==> src/rtl/tiny16_mem_pkg.sv <==
// Shared definitions for the tiny16 memory front end: port ids and the
// ACCEPT->EXEC stage register payload.
package tiny16_mem_pkg;

    localparam logic PORT_FETCH = 1'b0;
    localparam logic PORT_DATA  = 1'b1;

    localparam int unsigned STG_DATA_W = 16;

    typedef struct packed {
        logic                  vld;
        logic                  port;
        logic                  we;
        logic                  err;
        logic [STG_DATA_W-1:0] wdata;
    } stage_t;

endpackage

==> src/rtl/mem_arbiter_rr_arb2.sv <==
// Two-requester round-robin arbiter; last_grant resets to the data port so
// the fetch port wins the first contested cycle.
module rr_arb2
    import tiny16_mem_pkg::*;
(
    input  logic       clk,
    input  logic       rst,
    input  logic [1:0] valid,
    input  logic       accept,
    output logic [1:0] grant
);

    logic last_q;
    logic last_d;

    always_ff @(posedge clk) begin
        if (rst) begin
            last_q <= PORT_DATA;
        end else begin
            last_q <= last_d;
        end
    end

    // Pointer only moves when something is actually granted.
    always_comb begin
        last_d = last_q;
        if (accept) begin
            case (valid)
                2'b01:   last_d = PORT_FETCH;
                2'b10:   last_d = PORT_DATA;
                2'b11:   last_d = ~last_q;
                default: last_d = last_q;
            endcase
        end
    end

    always_comb begin
        grant = 2'b00;
        if (accept) begin
            case (valid)
                2'b01:   grant = 2'b01;
                2'b10:   grant = 2'b10;
                2'b11:   grant = (last_q == PORT_DATA) ? 2'b01 : 2'b10;
                default: grant = 2'b00;
            endcase
        end
    end

endmodule

==> src/rtl/mem_arbiter.sv <==
// Fetch/data round-robin sequencer in front of the single-ported memory:
// ACCEPT loads MAR, EXEC drives the read/write strobe, response follows.
module mem_arbiter
    import tiny16_mem_pkg::*;
#(
    parameter int unsigned ADDR_W   = 16,
    parameter int unsigned DATA_W   = STG_DATA_W,
    parameter int unsigned MEM_SIZE = 256
) (
    input  logic              clk,
    input  logic              rst,

    input  logic              p0_valid,
    input  logic              p0_we,
    input  logic [ADDR_W-1:0] p0_addr,
    input  logic [DATA_W-1:0] p0_wdata,
    output logic              p0_ready,
    output logic              p0_rvalid,
    output logic [DATA_W-1:0] p0_rdata,
    output logic              p0_err,

    input  logic              p1_valid,
    input  logic              p1_we,
    input  logic [ADDR_W-1:0] p1_addr,
    input  logic [DATA_W-1:0] p1_wdata,
    output logic              p1_ready,
    output logic              p1_rvalid,
    output logic [DATA_W-1:0] p1_rdata,
    output logic              p1_err,

    output logic              mem_addr_en,
    output logic [ADDR_W-1:0] mem_addr,
    output logic              mem_in_en,
    output logic [DATA_W-1:0] mem_in,
    output logic              mem_out_en,
    input  logic [DATA_W-1:0] mem_out
);

    logic [1:0]        valid;
    logic [1:0]        grant;
    logic              win;
    logic [ADDR_W-1:0] win_addr;
    logic              exec_ok;
    logic              rsp;
    stage_t            stg_q;
    stage_t            stg_d;

    assign valid = {p1_valid, p0_valid};

    rr_arb2 u_arb (
        .clk    (clk),
        .rst    (rst),
        .valid  (valid),
        .accept (!rst),
        .grant  (grant)
    );

    // ACCEPT: winner loads MAR directly; ready never waits on EXEC.
    assign win         = grant[1];
    assign win_addr    = win ? p1_addr : p0_addr;
    assign p0_ready    = grant[0];
    assign p1_ready    = grant[1];
    assign mem_addr_en = |grant;
    assign mem_addr    = win_addr;

    always_comb begin
        stg_d       = '0;
        stg_d.vld   = |grant;
        stg_d.port  = win;
        stg_d.we    = win ? p1_we : p0_we;
        stg_d.err   = 32'(win_addr) >= MEM_SIZE;
        stg_d.wdata = STG_DATA_W'(win ? p1_wdata : p0_wdata);
    end

    always_ff @(posedge clk) begin
        if (rst) begin
            stg_q <= '0;
        end else begin
            stg_q <= stg_d;
        end
    end

    // EXEC: MAR already holds the address; rst drops an in-flight access.
    assign exec_ok    = !rst && stg_q.vld && !stg_q.err;
    assign mem_in_en  = exec_ok && stg_q.we;
    assign mem_out_en = exec_ok && !stg_q.we;
    assign mem_in     = DATA_W'(stg_q.wdata);

    // Reads and any out-of-range request answer; good writes are silent.
    assign rsp = stg_q.vld && (!stg_q.we || stg_q.err);

    always_ff @(posedge clk) begin
        if (rst) begin
            p0_rvalid <= 1'b0;
            p0_err    <= 1'b0;
            p0_rdata  <= '0;
            p1_rvalid <= 1'b0;
            p1_err    <= 1'b0;
            p1_rdata  <= '0;
        end else begin
            p0_rvalid <= rsp && (stg_q.port == PORT_FETCH);
            p0_err    <= rsp && (stg_q.port == PORT_FETCH) && stg_q.err;
            p1_rvalid <= rsp && (stg_q.port == PORT_DATA);
            p1_err    <= rsp && (stg_q.port == PORT_DATA) && stg_q.err;
            if (rsp && (stg_q.port == PORT_FETCH)) begin
                p0_rdata <= stg_q.err ? '0 : mem_out;
            end
            if (rsp && (stg_q.port == PORT_DATA)) begin
                p1_rdata <= stg_q.err ? '0 : mem_out;
            end
        end
    end

endmodule
==> config.mk <==
export PLATFORM = ihp-sg13g2
export DESIGN_NAME = mem_arbiter
export DESIGN_NICKNAME = d
export VERILOG_FILES = /design/src/rtl/tiny16_mem_pkg.sv /design/src/rtl/mem_arbiter_rr_arb2.sv /design/src/rtl/mem_arbiter.sv
export SDC_FILE = /design/constraint.sdc
export NUM_CORES = 1
export LEC_CHECK = 0
export BUFFER_PORTS_ARGS = -buffer_cell sg13g2_buf_4
export CAP_MARGIN = 20
export CORE_MARGIN = 20
export CORE_UTILIZATION = 30
export CTS_BUF_LIST = sg13g2_buf_4 sg13g2_buf_8 sg13g2_buf_16
export CTS_CLUSTER_DIAMETER = 50
export CTS_CLUSTER_SIZE = 7
export DETAILED_ROUTE_END_ITERATION = 10
export PLACE_DENSITY = 0.66
export SLEW_MARGIN = 20
export SYNTH_ARGS = -nofsm -noshare
export SYNTH_HDL_FRONTEND = slang
export SYNTH_HIERARCHICAL = 1
export SYNTH_SLANG_ARGS = --single-unit
==> constraint.sdc <==
create_clock -name clk -period 1.1 [get_ports clk]
set_input_delay 0.11 -clock clk [delete_from_list [all_inputs] [get_ports clk]]
set_output_delay 0.11 -clock clk [all_outputs]
set_load 0.005 [all_outputs]
---- After elaboration in Yosys (flattened, before gate mapping) ----
Cells that the tools add are included.
word-level totals
  flip-flop bits (word level) ............. 57
  latch bits .............................. 0
  RAM bits ................................ 0
  bits in read-only memories .............. 0
  bits of input ports ..................... 86
  output and inout port bits .............. 73
  logic and storage cells ................. 41
  memories kept ........................... 0
cells by class
  add/subtract/negate cells ............... 0
  multipliers ............................. 0
  div/mod/pow operators ................... 0
  $lt $le $gt $ge ......................... 1
  equal/unequal tests ..................... 3
  shift-type cells ........................ 0
  muxes and demuxes ....................... 8
  bitwise operators ....................... 2
  reduce and logical (&&, ||, !) cells .... 15
operators with widths
  cell                 count
  $mux 16              3
  $ge 16x9->1 const B  1
  $logic_and 1x1->1    9
  $pmux 2 s3           1
  $eq 2x2->1 const B   2
  $mux 2               2
  $logic_not 1->1      3
  $pmux 1 s3           1
  $reduce_bool 3->1    1
  $eq 2x1->1 const B   1
  $not 1->1            2
  $reduce_or 2->1      1
  $logic_or 1x1->1     1
  $mux 1               1

---- Longest topological paths before layout ----
Gate-level depths: netlist of run 1.
  word-level depth ........................ 5
  gate-level depth with buffers ........... 9
  depth with buffers taken out ............ 7

---- Modules after synthesis ----
The synthesis of run 1 kept the hierarchy.
by module, submodules not included
  module       instances  cells each  area an instance (µm²)  sequential area each (µm²)
  mem_arbiter  1          296         5265.4                  2743.4
  rr_arb2      1          10          128.8                   49.0

---- Worst setup path after synthesis of run 1 ----
OpenSTA, ideal clock, no wires.
  path kind ............................... input -> output
  start ................................... in rst
  end ..................................... out mem_addr[0]
  arrival time ............................ 0.979 ns
  data required time ...................... 0.990 ns
  slack ................................... 0.011 ns
  cell stages on the path ................. 7
  buffers on the path ..................... 3
  cell sequence ........................... buf_4 > inv_1 > nand2_1 > a21oi_1 > buf_1 > buf_1 > mux2_1
between the ends
  word-level cells in the longest chain between the ends .. 2
ends and longest elaborated chain
  what          line                       text
  from (decl)   mem_arbiter.sv:11          input logic rst,
  $mux 2        mem_arbiter_rr_arb2.sv:39  if (accept) begin
  net p1_ready  mem_arbiter.sv:26          output logic p1_ready,
  $mux 16       mem_arbiter.sv:60          assign win_addr = win ? p1_addr : p0_addr;
  to (decl)     mem_arbiter.sv:32          output logic [ADDR_W-1:0] mem_addr,
The timed path passes the listed nets, and every way through them passes these cells.

---- Worst setup path after layout of run 1 ----
  start ................................... reg u_arb.last_q
  end ..................................... out mem_addr[11]
between the ends
  word-level cells in the longest chain between the ends .. 4
ends and longest elaborated chain
  what                    line                       text
  from (decl)             mem_arbiter_rr_arb2.sv:13  logic last_q;
  from (signal assigned)  mem_arbiter_rr_arb2.sv:20  last_q <= last_d;
  $mux 2                  mem_arbiter_rr_arb2.sv:43  2'b11: grant = (last_q == PORT_DATA) ? 2'b01 : 2'b10;
  $pmux 2 s3              mem_arbiter_rr_arb2.sv:40  case (valid)
  $mux 2                  mem_arbiter_rr_arb2.sv:39
  $mux 16                 mem_arbiter.sv:60
No other way between the ends.

==> impl_results.md, run 1 <==
- HP Start: p1_addr[11]
- Crit path launch type: flip-flop
- Status: complete, but fails checks
- Vias in the first global route: 3133
- WL Metal2: about 9.5 mm
- Io pins: approximately 160
- FF+latch count, synth: between 50 and 60
- Detailed Place HPWL: between 10 and 15 mm
- Max Buffers Root-to-Sink: 2
- Cell area after synthesis: 0.00539 mm2
- Metal3 wire len: 5.37 mm
- Mapped Cells: about 310
- DRT Pass-1 Iters: 4
- PortBufs: about 160
- Most frequent cells in the layout: buf_4 (157), tiehi (57), dlygate4sd3_1 (55)
- Sink count of the clock tree: 57
- Synth Flop Type: dfrbpq_1
- Proportion of layout cells with a drive suffix above 1: 0.394
- HP Class: in2reg
- Final Max Tran Viols: 0
- Worst Slack Setup Final: -0.199 ns
- Largest net degree at the start of global routing: 17
- Core Region: 0.0172 mm2
- Area Growth Syn to Fin: 84.9%
- Required @ worst endpoint: 0.99 ns
- Chip Width: 174 um
- Fin crit period: 1.30 ns
- Setup TNS: -3.29 ns
- Die H: around 170 um
- PD cells: 670 mW/mm2
- Final Cell Area: 0.00998 mm2
- Ant. Diodes: 0
- Nets: 687
- Tap Cells: 0
- Hold slack: 0.0113 ns
- Placement-stage cell area: 0.00798 mm2
- Max Cap Viol: 0
- CP Capture Type: output port
- Gpl congestion: between 0.5 and 0.6
- H-tree depth: 4
- Peak supply drop: 15.3 mV
- Leak: 560 nW
- GRT Total Usage: 0.0686
- Routed WL: 15.1 mm
- Vias per Instance: 4.66
- DR iter-0 viols: 111
- Syn avg cell area: 17.6 um2
- Worst-path clk slew: about 0.030 ns
- Crit-path max FO: 8
- Max-fanout violation count: 1
- RR Startpoint: u_arb/last_q$_SDFFE_PP1P_
- Max transition margin: 0.870
- Sequential share of the synthesized area: 0.518
- WS Path Type: reg2out
- Crit path launch: u_arb/last_q$_SDFFE_PP1P_
- Worst-Skew Late Latency: ~0.45 ns
- Wire length on Metal4: 230 um
- Die area: 0.0303 mm2
- Starting Density: 0.313
- Fin crit share: 1.18
- CTS tree: built
- First-pass GRT wire length: 22.9 mm
- Vias: approximately 2.8k
- Unrepaired setup endpoints after global routing: true
- Total gr overflow: 0
- Fmax: 770 MHz
- Ys Warns: 4
- Finish-stage setup viols: 21
- Yosys cell types: 26
- Register Area: 0.00280 mm2
- Endpoints failing hold: 0
- Post-DRT Antenna Nets: 0
- Layout Cells excl Fill: 606
- Slew @ Worst Pin: ~0.33 ns
- FP Rows: 34
- Initial antenna violation count: 0
- Max Clock Skew: 0.00348 ns
- Area of the multi-input gates: 0.00218 mm2
- WP data arrival: between 1 and 1.5 ns
- Total CTS buffers: 17
- # fillers: 898
- WL/cell: 24.9 um
- Post-route DRC: 0
- Failing checks: max-fanout violations, negative setup slack
- Commonest non-fill, non-tap cell in the layout: buf_4
- Clock root buffer: buf_4
- Post-Place Cells: around 520
-- through the flow --
step                total power [W]   util  setup WS, ns
floorplan                   0.00316      -        0.0114
global placement            0.00348  0.464        0.0634
detailed placement          0.00349  0.464        0.0267
CTS                         0.00673  0.572        -0.209
global route                0.00692  0.580        -0.271
finish                      0.00668  0.580        -0.199
-- metal layers --
layer,global-route usage,share of wire,vias up
Metal1,-,-,1569
Metal2,0.197,0.63,1230
Metal3,0.0888,0.36,25
Metal4,0.00252,0.015,0
Metal5,0,0,-
-- kinds of logic after synthesis --
| family | count (synthesis) | synth area share |
|---|---|---|
| buffers and inverters | 40 | 0.0794 |
| AND/OR/NAND/NOR | 135 | 0.218 |
| AO/OA/AOI/OAI | 55 | 0.125 |
| multiplexers | 17 | 0.0572 |
| other | 2 | 0.00269 |
| flip-flops | 57 | 0.518 |
-- worst paths after layout --
check	endpoint	slack, ns	depth (start not counted)
worst min register to register	p0_rdata[3]$_SDFFE_PP0P_	0.32	2
worst max register to register	u_arb/last_q$_SDFFE_PP1P_	0.06	5
worst min-delay path	stg_q[16]$_SDFF_PP0_	0.01	4
worst max-delay path	mem_addr[11]	-0.20	5
-- where the power goes --
group	switching [W]	internal, W
combinational	0.000246	0.000502
sequential	0.0000185	0.00288
clock	0.000805	0.00224
total	0.00107	0.00561
-- Yosys cell counts (all sizes together), types with 2 or more instances --
cell,n,area [um2]
and2,4,36.3
nand2,51,374
or4,2,29.0
nor2b,19,176
mux2,17,308
a21o,2,25.4
nor4,2,21.8
a21oi,52,640
nor3,3,41.7
buf,36,401
tiehi,2,14.5
and3,2,25.4
nand2b,50,454
inv,4,27.2
dfrbpq,57,2790
-- sequential cells by signal (all words and copies together), names as in the netlist --
| register | flops |
|---|---|
| mem_in | 16 |
| p0_err | 1 |
| p0_rdata | 16 |
| p0_rvalid | 1 |
| p1_err | 1 |
| p1_rdata | 16 |
| p1_rvalid | 1 |
| stg_q | 4 |
| u_arb/last_q | 1 |
-- timing repair --
action                     in CTS  in global routing
gates resized for setup        23                 13
hold endpoints to repair       51                  0
setup buffers                   7                  4
hold buffers                   55                  0
setup endpoints to repair      20                 32
pin swaps                       4                  3
-- layout make-up --
type / instances / area share
Multi-Input combinational cell: 207 / 0.219
Tie cell: 57 / 0.0415
Timing Repair Buffer: 257 / 0.379
Sequential cell: 57 / 0.280
Inverter: 4 / 0.00273
Clock inverter: 7 / 0.00382
Clock buffer: 17 / 0.0742
-- critical path, cell delays in order, from the launching register on --
cell and delay, ns:
dfrbpq_2 0.19, a21oi_2 0.10, buf_8 0.13, buf_16 0.08, mux2_1 0.16, buf_4 0.08
(Power assumes the default switching activity.)
==> run 2: changes to the inputs <==
--- a/config.mk
+++ b/config.mk
@@ -14,6 +14,7 @@
 export CTS_CLUSTER_SIZE = 7
 export DETAILED_ROUTE_END_ITERATION = 10
 export PLACE_DENSITY = 0.66
+export SKIP_LAST_GASP = 1
 export SLEW_MARGIN = 20
 export SYNTH_ARGS = -nofsm -noshare
 export SYNTH_HDL_FRONTEND = slang
==> run 2 against run 1 <==
Effect of this change:
- the flow still finishes with violations (max-fanout violations, negative setup slack)
- sequential power hardly changed
- via count is 0.71% lower
- register-to-register slack hardly changed
- cell area is 0.16% lower
- first-iteration DRC count is 0.90% lower
- setup slack worse by 0.0026 ns
- core utilization is 0.095 points lower
- largest cell class unchanged
- largest power group unchanged
==> impl_results.md, run 2 (synthesis gave the netlist of run 1 again) <==
- Max transition margin: 0.870
- Vias in the first global route: ~3.1k
- Worst-Skew Late Latency: 0.45 ns
- WP data arrival: 1.19 ns
- Leak: 560 nW
- Ant. Diodes: 0
- Slew @ Worst Pin: 0.325 ns
- Crit path launch type: flip-flop
- Finish-stage setup viols: 21
- Die area: between 0.03 and 0.04 mm2
- CP Capture Type: output port
- Starting Density: 0.313
- Vias: roughly 2.8k
- Register Area: 0.00280 mm2
- Post-DRT Antenna Nets: 0
- Initial antenna violation count: 0
- Chip Width: around 170 um
- Hold slack: 0.0113 ns
- FP Rows: 34
- Io pins: 159
- WS Path Type: reg2out
- Gpl congestion: 0.525
- DRT Pass-1 Iters: 4
- DR iter-0 viols: 110
- H-tree depth: 4
- Max Buffers Root-to-Sink: 2
- # fillers: 900
- Status: complete, but fails checks
- Proportion of layout cells with a drive suffix above 1: 0.393
- Most frequent cells in the layout: buf_4 (157), tiehi (57), dlygate4sd3_1 (55)
- Worst-path clk slew: roughly 0.03 ns
- Nets: 687
- Peak supply drop: 15.3 mV
- Final Max Tran Viols: 0
- Clock root buffer: buf_4
- Fmax: approximately 770 MHz
- Final Cell Area: 0.00996 mm2
- HP Class: in2reg
- Area of the multi-input gates: between 0.002 and 0.0025 mm2
- PD cells: 671 mW/mm2
- Fin crit period: 1.30 ns
- Largest net degree at the start of global routing: 17
- First-pass GRT wire length: 22.9 mm
- GRT Total Usage: 0.0686
- Setup TNS: -3.29 ns
- WL/cell: roughly 25 um
- Detailed Place HPWL: approximately 12 mm
- Die H: 174 um
- Endpoints failing hold: 0
- Crit-path max FO: 8
- Routed WL: 15.1 mm
- Unrepaired setup endpoints after global routing: true
- PortBufs: 158
- Core Region: 0.0172 mm2
- Fin crit share: 1.18
- Total gr overflow: 0
- CTS tree: built
- Placement-stage cell area: approximately 0.0080 mm2
- Max-fanout violation count: 1
- Vias per Instance: 4.63
- Pwr Total: 0.00668 W
- Area Growth Syn to Fin: 84.6%
- Post-place setup slack: 0.0267 ns
- Sink count of the clock tree: 57
- Total CTS buffers: 17
- Failing checks: max-fanout violations, negative setup slack
- Worst Slack Setup Final: -0.202 ns
- Required @ worst endpoint: 0.99 ns
- Max Cap Viol: 0
- Max Clock Skew: 0.00381 ns
- Post-route DRC: 0
- Tap Cells: 0
- Commonest non-fill, non-tap cell in the layout: buf_4
==> run 2: changes by cell type in the layout (fill, tap and decap cells not counted) <==
cell / delta
buf_8: -1
buf_1: +1
==> run 2: final cells by class <==
cell class / instances / share of cell area
Timing Repair Buffer: 257 / 0.378
Sequential cell: 57 / 0.281
Multi-Input combinational cell: 207 / 0.219
Clock buffer: 17 / 0.0743
Tie cell: 57 / 0.0415
Clock inverter: 7 / 0.00383
Inverter: 4 / 0.00273
==> run 2: path summary, 6_finish.rpt <==
path                                                 from                         to  slack, ns  depth (start not counted)
worst min-delay path                          p1_addr[11]       stg_q[16]$_SDFF_PP0_       0.01                          4
worst min register to register   p1_rdata[7]$_SDFFE_PP0P_   p1_rdata[7]$_SDFFE_PP0P_       0.32                          2
worst max-delay path            u_arb/last_q$_SDFFE_PP1P_               mem_addr[11]      -0.20                          5
worst max register to register  u_arb/last_q$_SDFFE_PP1P_  u_arb/last_q$_SDFFE_PP1P_       0.06                          5
==> run 2: critical path, cell delays in order (launching register included) <==
cell      delay, ns
dfrbpq_2       0.19
a21oi_2        0.10
buf_8          0.13
buf_16         0.08
mux2_1         0.16
buf_4          0.08
==> run 2: repair_timing <==
item                                   in CTS  in global routing
setup buffers                               7                  4
pin swaps                                   4                  3
setup endpoints to repair                  20                 32
hold buffers                               55                  0
gates resized for setup                    23                 11
endpoints found under the hold margin      51                  0
==> run 2: stage by stage <==
step / instances / utilization
detailed placement: 517 / 0.464
finish: 606 / 0.579
global route: 606 / 0.579
CTS: 603 / 0.572
floorplan: 361 / -
global placement: 517 / 0.464
==> run 2: metal layers <==
metal   vias to the layer above  global-route usage  wire (um)
Metal3                       21              0.0888       5380
Metal1                     1568                   -          -
Metal4                        0             0.00252        216
Metal2                     1215               0.197       9510
Metal5                        -                   0          0
==> run 2: report_power, final <==
group / switching [W] / internal, W
sequential: 0.0000185 / 0.00288
combinational: 0.000246 / 0.000499
clock: 0.000803 / 0.00224
total: 0.00107 / 0.00561
==> run 3: changes to the inputs <==
--- a/config.mk
+++ b/config.mk
@@ -8,12 +8,12 @@
 export BUFFER_PORTS_ARGS = -buffer_cell sg13g2_buf_4
 export CAP_MARGIN = 20
 export CORE_MARGIN = 20
-export CORE_UTILIZATION = 30
+export CORE_UTILIZATION = 43
 export CTS_BUF_LIST = sg13g2_buf_4 sg13g2_buf_8 sg13g2_buf_16
 export CTS_CLUSTER_DIAMETER = 50
 export CTS_CLUSTER_SIZE = 7
 export DETAILED_ROUTE_END_ITERATION = 10
-export PLACE_DENSITY = 0.66
+export PLACE_DENSITY = 0.86
 export SKIP_LAST_GASP = 1
 export SLEW_MARGIN = 20
 export SYNTH_ARGS = -nofsm -noshare
==> run 3 against run 2 <==
Effect of this change:
- core utilization up 28 points
- global-route usage up 3.2 points
- cell count up 2.8%
- clock power about the same
- the flow still finishes with violations (max-fanout violations, negative setup slack)
- cell area up 1.5%
- non-clock buffer count up 17
- routed wire length up 16%
- worst hold slack better by 0.020 ns
==> impl_results.md, run 3 (synthesis gave the netlist of run 1 again) <==
- Leak: around 230 nW
- Max Cap Viol: 0
- Routed WL: approximately 18 mm
- Layout Cells excl Fill: between 600 and 700
- Failing checks: max-fanout violations, negative setup slack
- Crit path launch type: flip-flop
- Pwr Total: ~0.0067 W
- Vias per Instance: approximately 5.0
- Flop2flop setup slack: -0.22 ns
- RR Endpoint: stg_q[19]$_SDFF_PP0_
- Total CTS buffers: 17
- Fin crit period: 1.32 ns
- DR iter-0 viols: around 270
- Detailed Place HPWL: 11.9 mm
- Fmax: roughly 760 MHz
- Final Max Tran Viols: 0
- GRT Total Usage: 0.101
- Critical path depth: 12
- Tap Cells: 0
- WS Path Type: reg2reg
- RR Startpoint: u_arb/last_q$_SDFFE_PP1P_
- Setup TNS: -3.50 ns
- WP data arrival: 1.65 ns
- Final core occ: 0.854
- First-pass GRT wire length: 25.0 mm
- Wire length on Metal4: 1.23 mm
- CP delay by family, top: buffers and inverters
- Die H: 152 um
- Post-Place Cells: 519
- Worst-path clk slew: 0.03 ns
- Max Buffers Root-to-Sink: 2
- Worst Reg-to-Reg Cells: 12
- Chip Width: 152 um
- Commonest non-fill, non-tap cell in the layout: buf_4
- Nets: ~700
- Io pins: 159
- PD cells: 665 mW/mm2
- Post-route DRC: 0
- Max transition margin: 0.871
- Crit path launch: u_arb/last_q$_SDFFE_PP1P_
- Post-DRT Antenna Nets: 0
- Unrepaired setup endpoints after global routing: true
- DRT Pass-1 Iters: 4
- Gpl congestion: 0.569
- Max Clock Skew: 0.00530 ns
- Ant. Diodes: 0
- Starting Density: 0.456
- Worst Path Buf+Inv: 9
- Required @ worst endpoint: 1.43 ns
- Critical Path End: stg_q[19]$_SDFF_PP0_
- Die area: 0.0231 mm2
- Cell Chain, Critical Path: a21oi_2, buf_8, buf_2, or2_1, buf_1, buf_1, buf_1, buf_1, buf_1, buf_1, buf_1, and2_1
- Worst-Skew Late Latency: 0.45 ns
- WL/cell: 28.2 um
- Post-place setup slack: 0.0582 ns
- CTS tree: built
- Fin crit share: 1.20
- Crit-path max FO: 4
- Total gr overflow: 0
- Endpoints failing hold: 0
- Max-fanout violation count: 1
- Most frequent cells in the layout: buf_4 (157), dlygate4sd3_1 (63), tiehi (57)
- CP Capture Type: flip-flop
- Metal3 wire len: roughly 5.5 mm
- CP max-delay cell: dfrbpq_2
- Initial antenna violation count: 0
- Vias in the first global route: 3154
- HP Class: in2reg
- Finish-stage setup viols: 20
- Vias: 3136
- Status: complete, but fails checks
- CP dominant cell by count: buf_1
- Largest net degree at the start of global routing: 17
- FP Rows: 28
- PortBufs: between 150 and 200
- WL Metal2: ~11 mm
- Core Region: about 0.012 mm2
- CP max stage delay: 0.19 ns
- Clock root buffer: buf_4
- Sink count of the clock tree: 57
- Area Growth Syn to Fin: 87.4%
- Slew @ Worst Pin: 0.323 ns
- H-tree depth: 4
- Proportion of layout cells with a drive suffix above 1: 0.374
- Peak supply drop: roughly 28 mV
- Worst Slack Setup Final: -0.218 ns
## run 3: cell count changes in the layout (fill, tap and decap cells not counted)
cell and delta:
inv_1 -1, dlygate4sd3_1 +8, buf_1 +15, buf_16 -1, buf_2 -5, inv_2 +1
## run 3: routing by layer
metal   share of wire  track usage  up-vias
Metal5              0            0        -
Metal4          0.070      0.00157        0
Metal3           0.31        0.110      118
Metal2           0.62        0.317     1417
Metal1              -            -     1601
## run 3: report_power, final
group / internal [W] / switching, W
Sequential: 0.00288 / 0.0000204
Clock: 0.00223 / 0.000799
Combinational: 0.000513 / 0.000278
Total: 0.00562 / 0.00110
## run 3: worst register-to-register path: stages (launching register included)
cell and delay (ns):
dfrbpq_2 0.19, a21oi_2 0.11, buf_8 0.11, buf_2 0.09, or2_1 0.09, buf_1 0.08, buf_1 0.07, buf_1 0.07
buf_1 0.07, buf_1 0.08, buf_1 0.08, buf_1 0.07, and2_1 0.08
## run 3: how the worst min path moves through the flow
stage / from / end / slack, ns / cells after the start
5_1_grt: p0_addr[13] / stg_q[16]$_SDFF_PP0_ / 0.03 / 4
6_report: p0_addr[13] / stg_q[16]$_SDFF_PP0_ / 0.03 / 4
3_3_place_gp: p1_wdata[13] / mem_in[13]$_SDFF_PP0_ / 0.28 / 3
3_5_place_dp: p1_wdata[5] / mem_in[5]$_SDFF_PP0_ / 0.29 / 3
2_1_floorplan: rst / u_arb/last_q$_SDFFE_PP1P_ / 0.21 / 1
4_1_cts: p1_addr[15] / stg_q[16]$_SDFF_PP0_ / 0.002 / 4
## run 3: metrics by stage
stage | instance area, um2 | hold slack, ns
floorplan | 5790 | 0.207
global placement | 8010 | 0.284
detailed placement | 8010 | 0.289
CTS | 10000 | 0.00226
global route | 10100 | 0.0284
finish | 10100 | 0.0314
## run 3: repair_timing
item,CTS,global route
setup endpoints to repair,20,26
pin swaps,4,3
hold buffers,61,2
hold endpoints to repair,51,1
setup buffers,16,3
resized for setup,15,11
## run 3: cell type report
type / instances / area (um2)
inverter: 4 / 29.0
fill: 391 / 1730
clock buffer: 17 / 740
tie: 57 / 414
clock inverter: 7 / 38.1
timing repair buffer: 274 / 3910
sequential: 57 / 2800
multi-input combinational: 207 / 2180
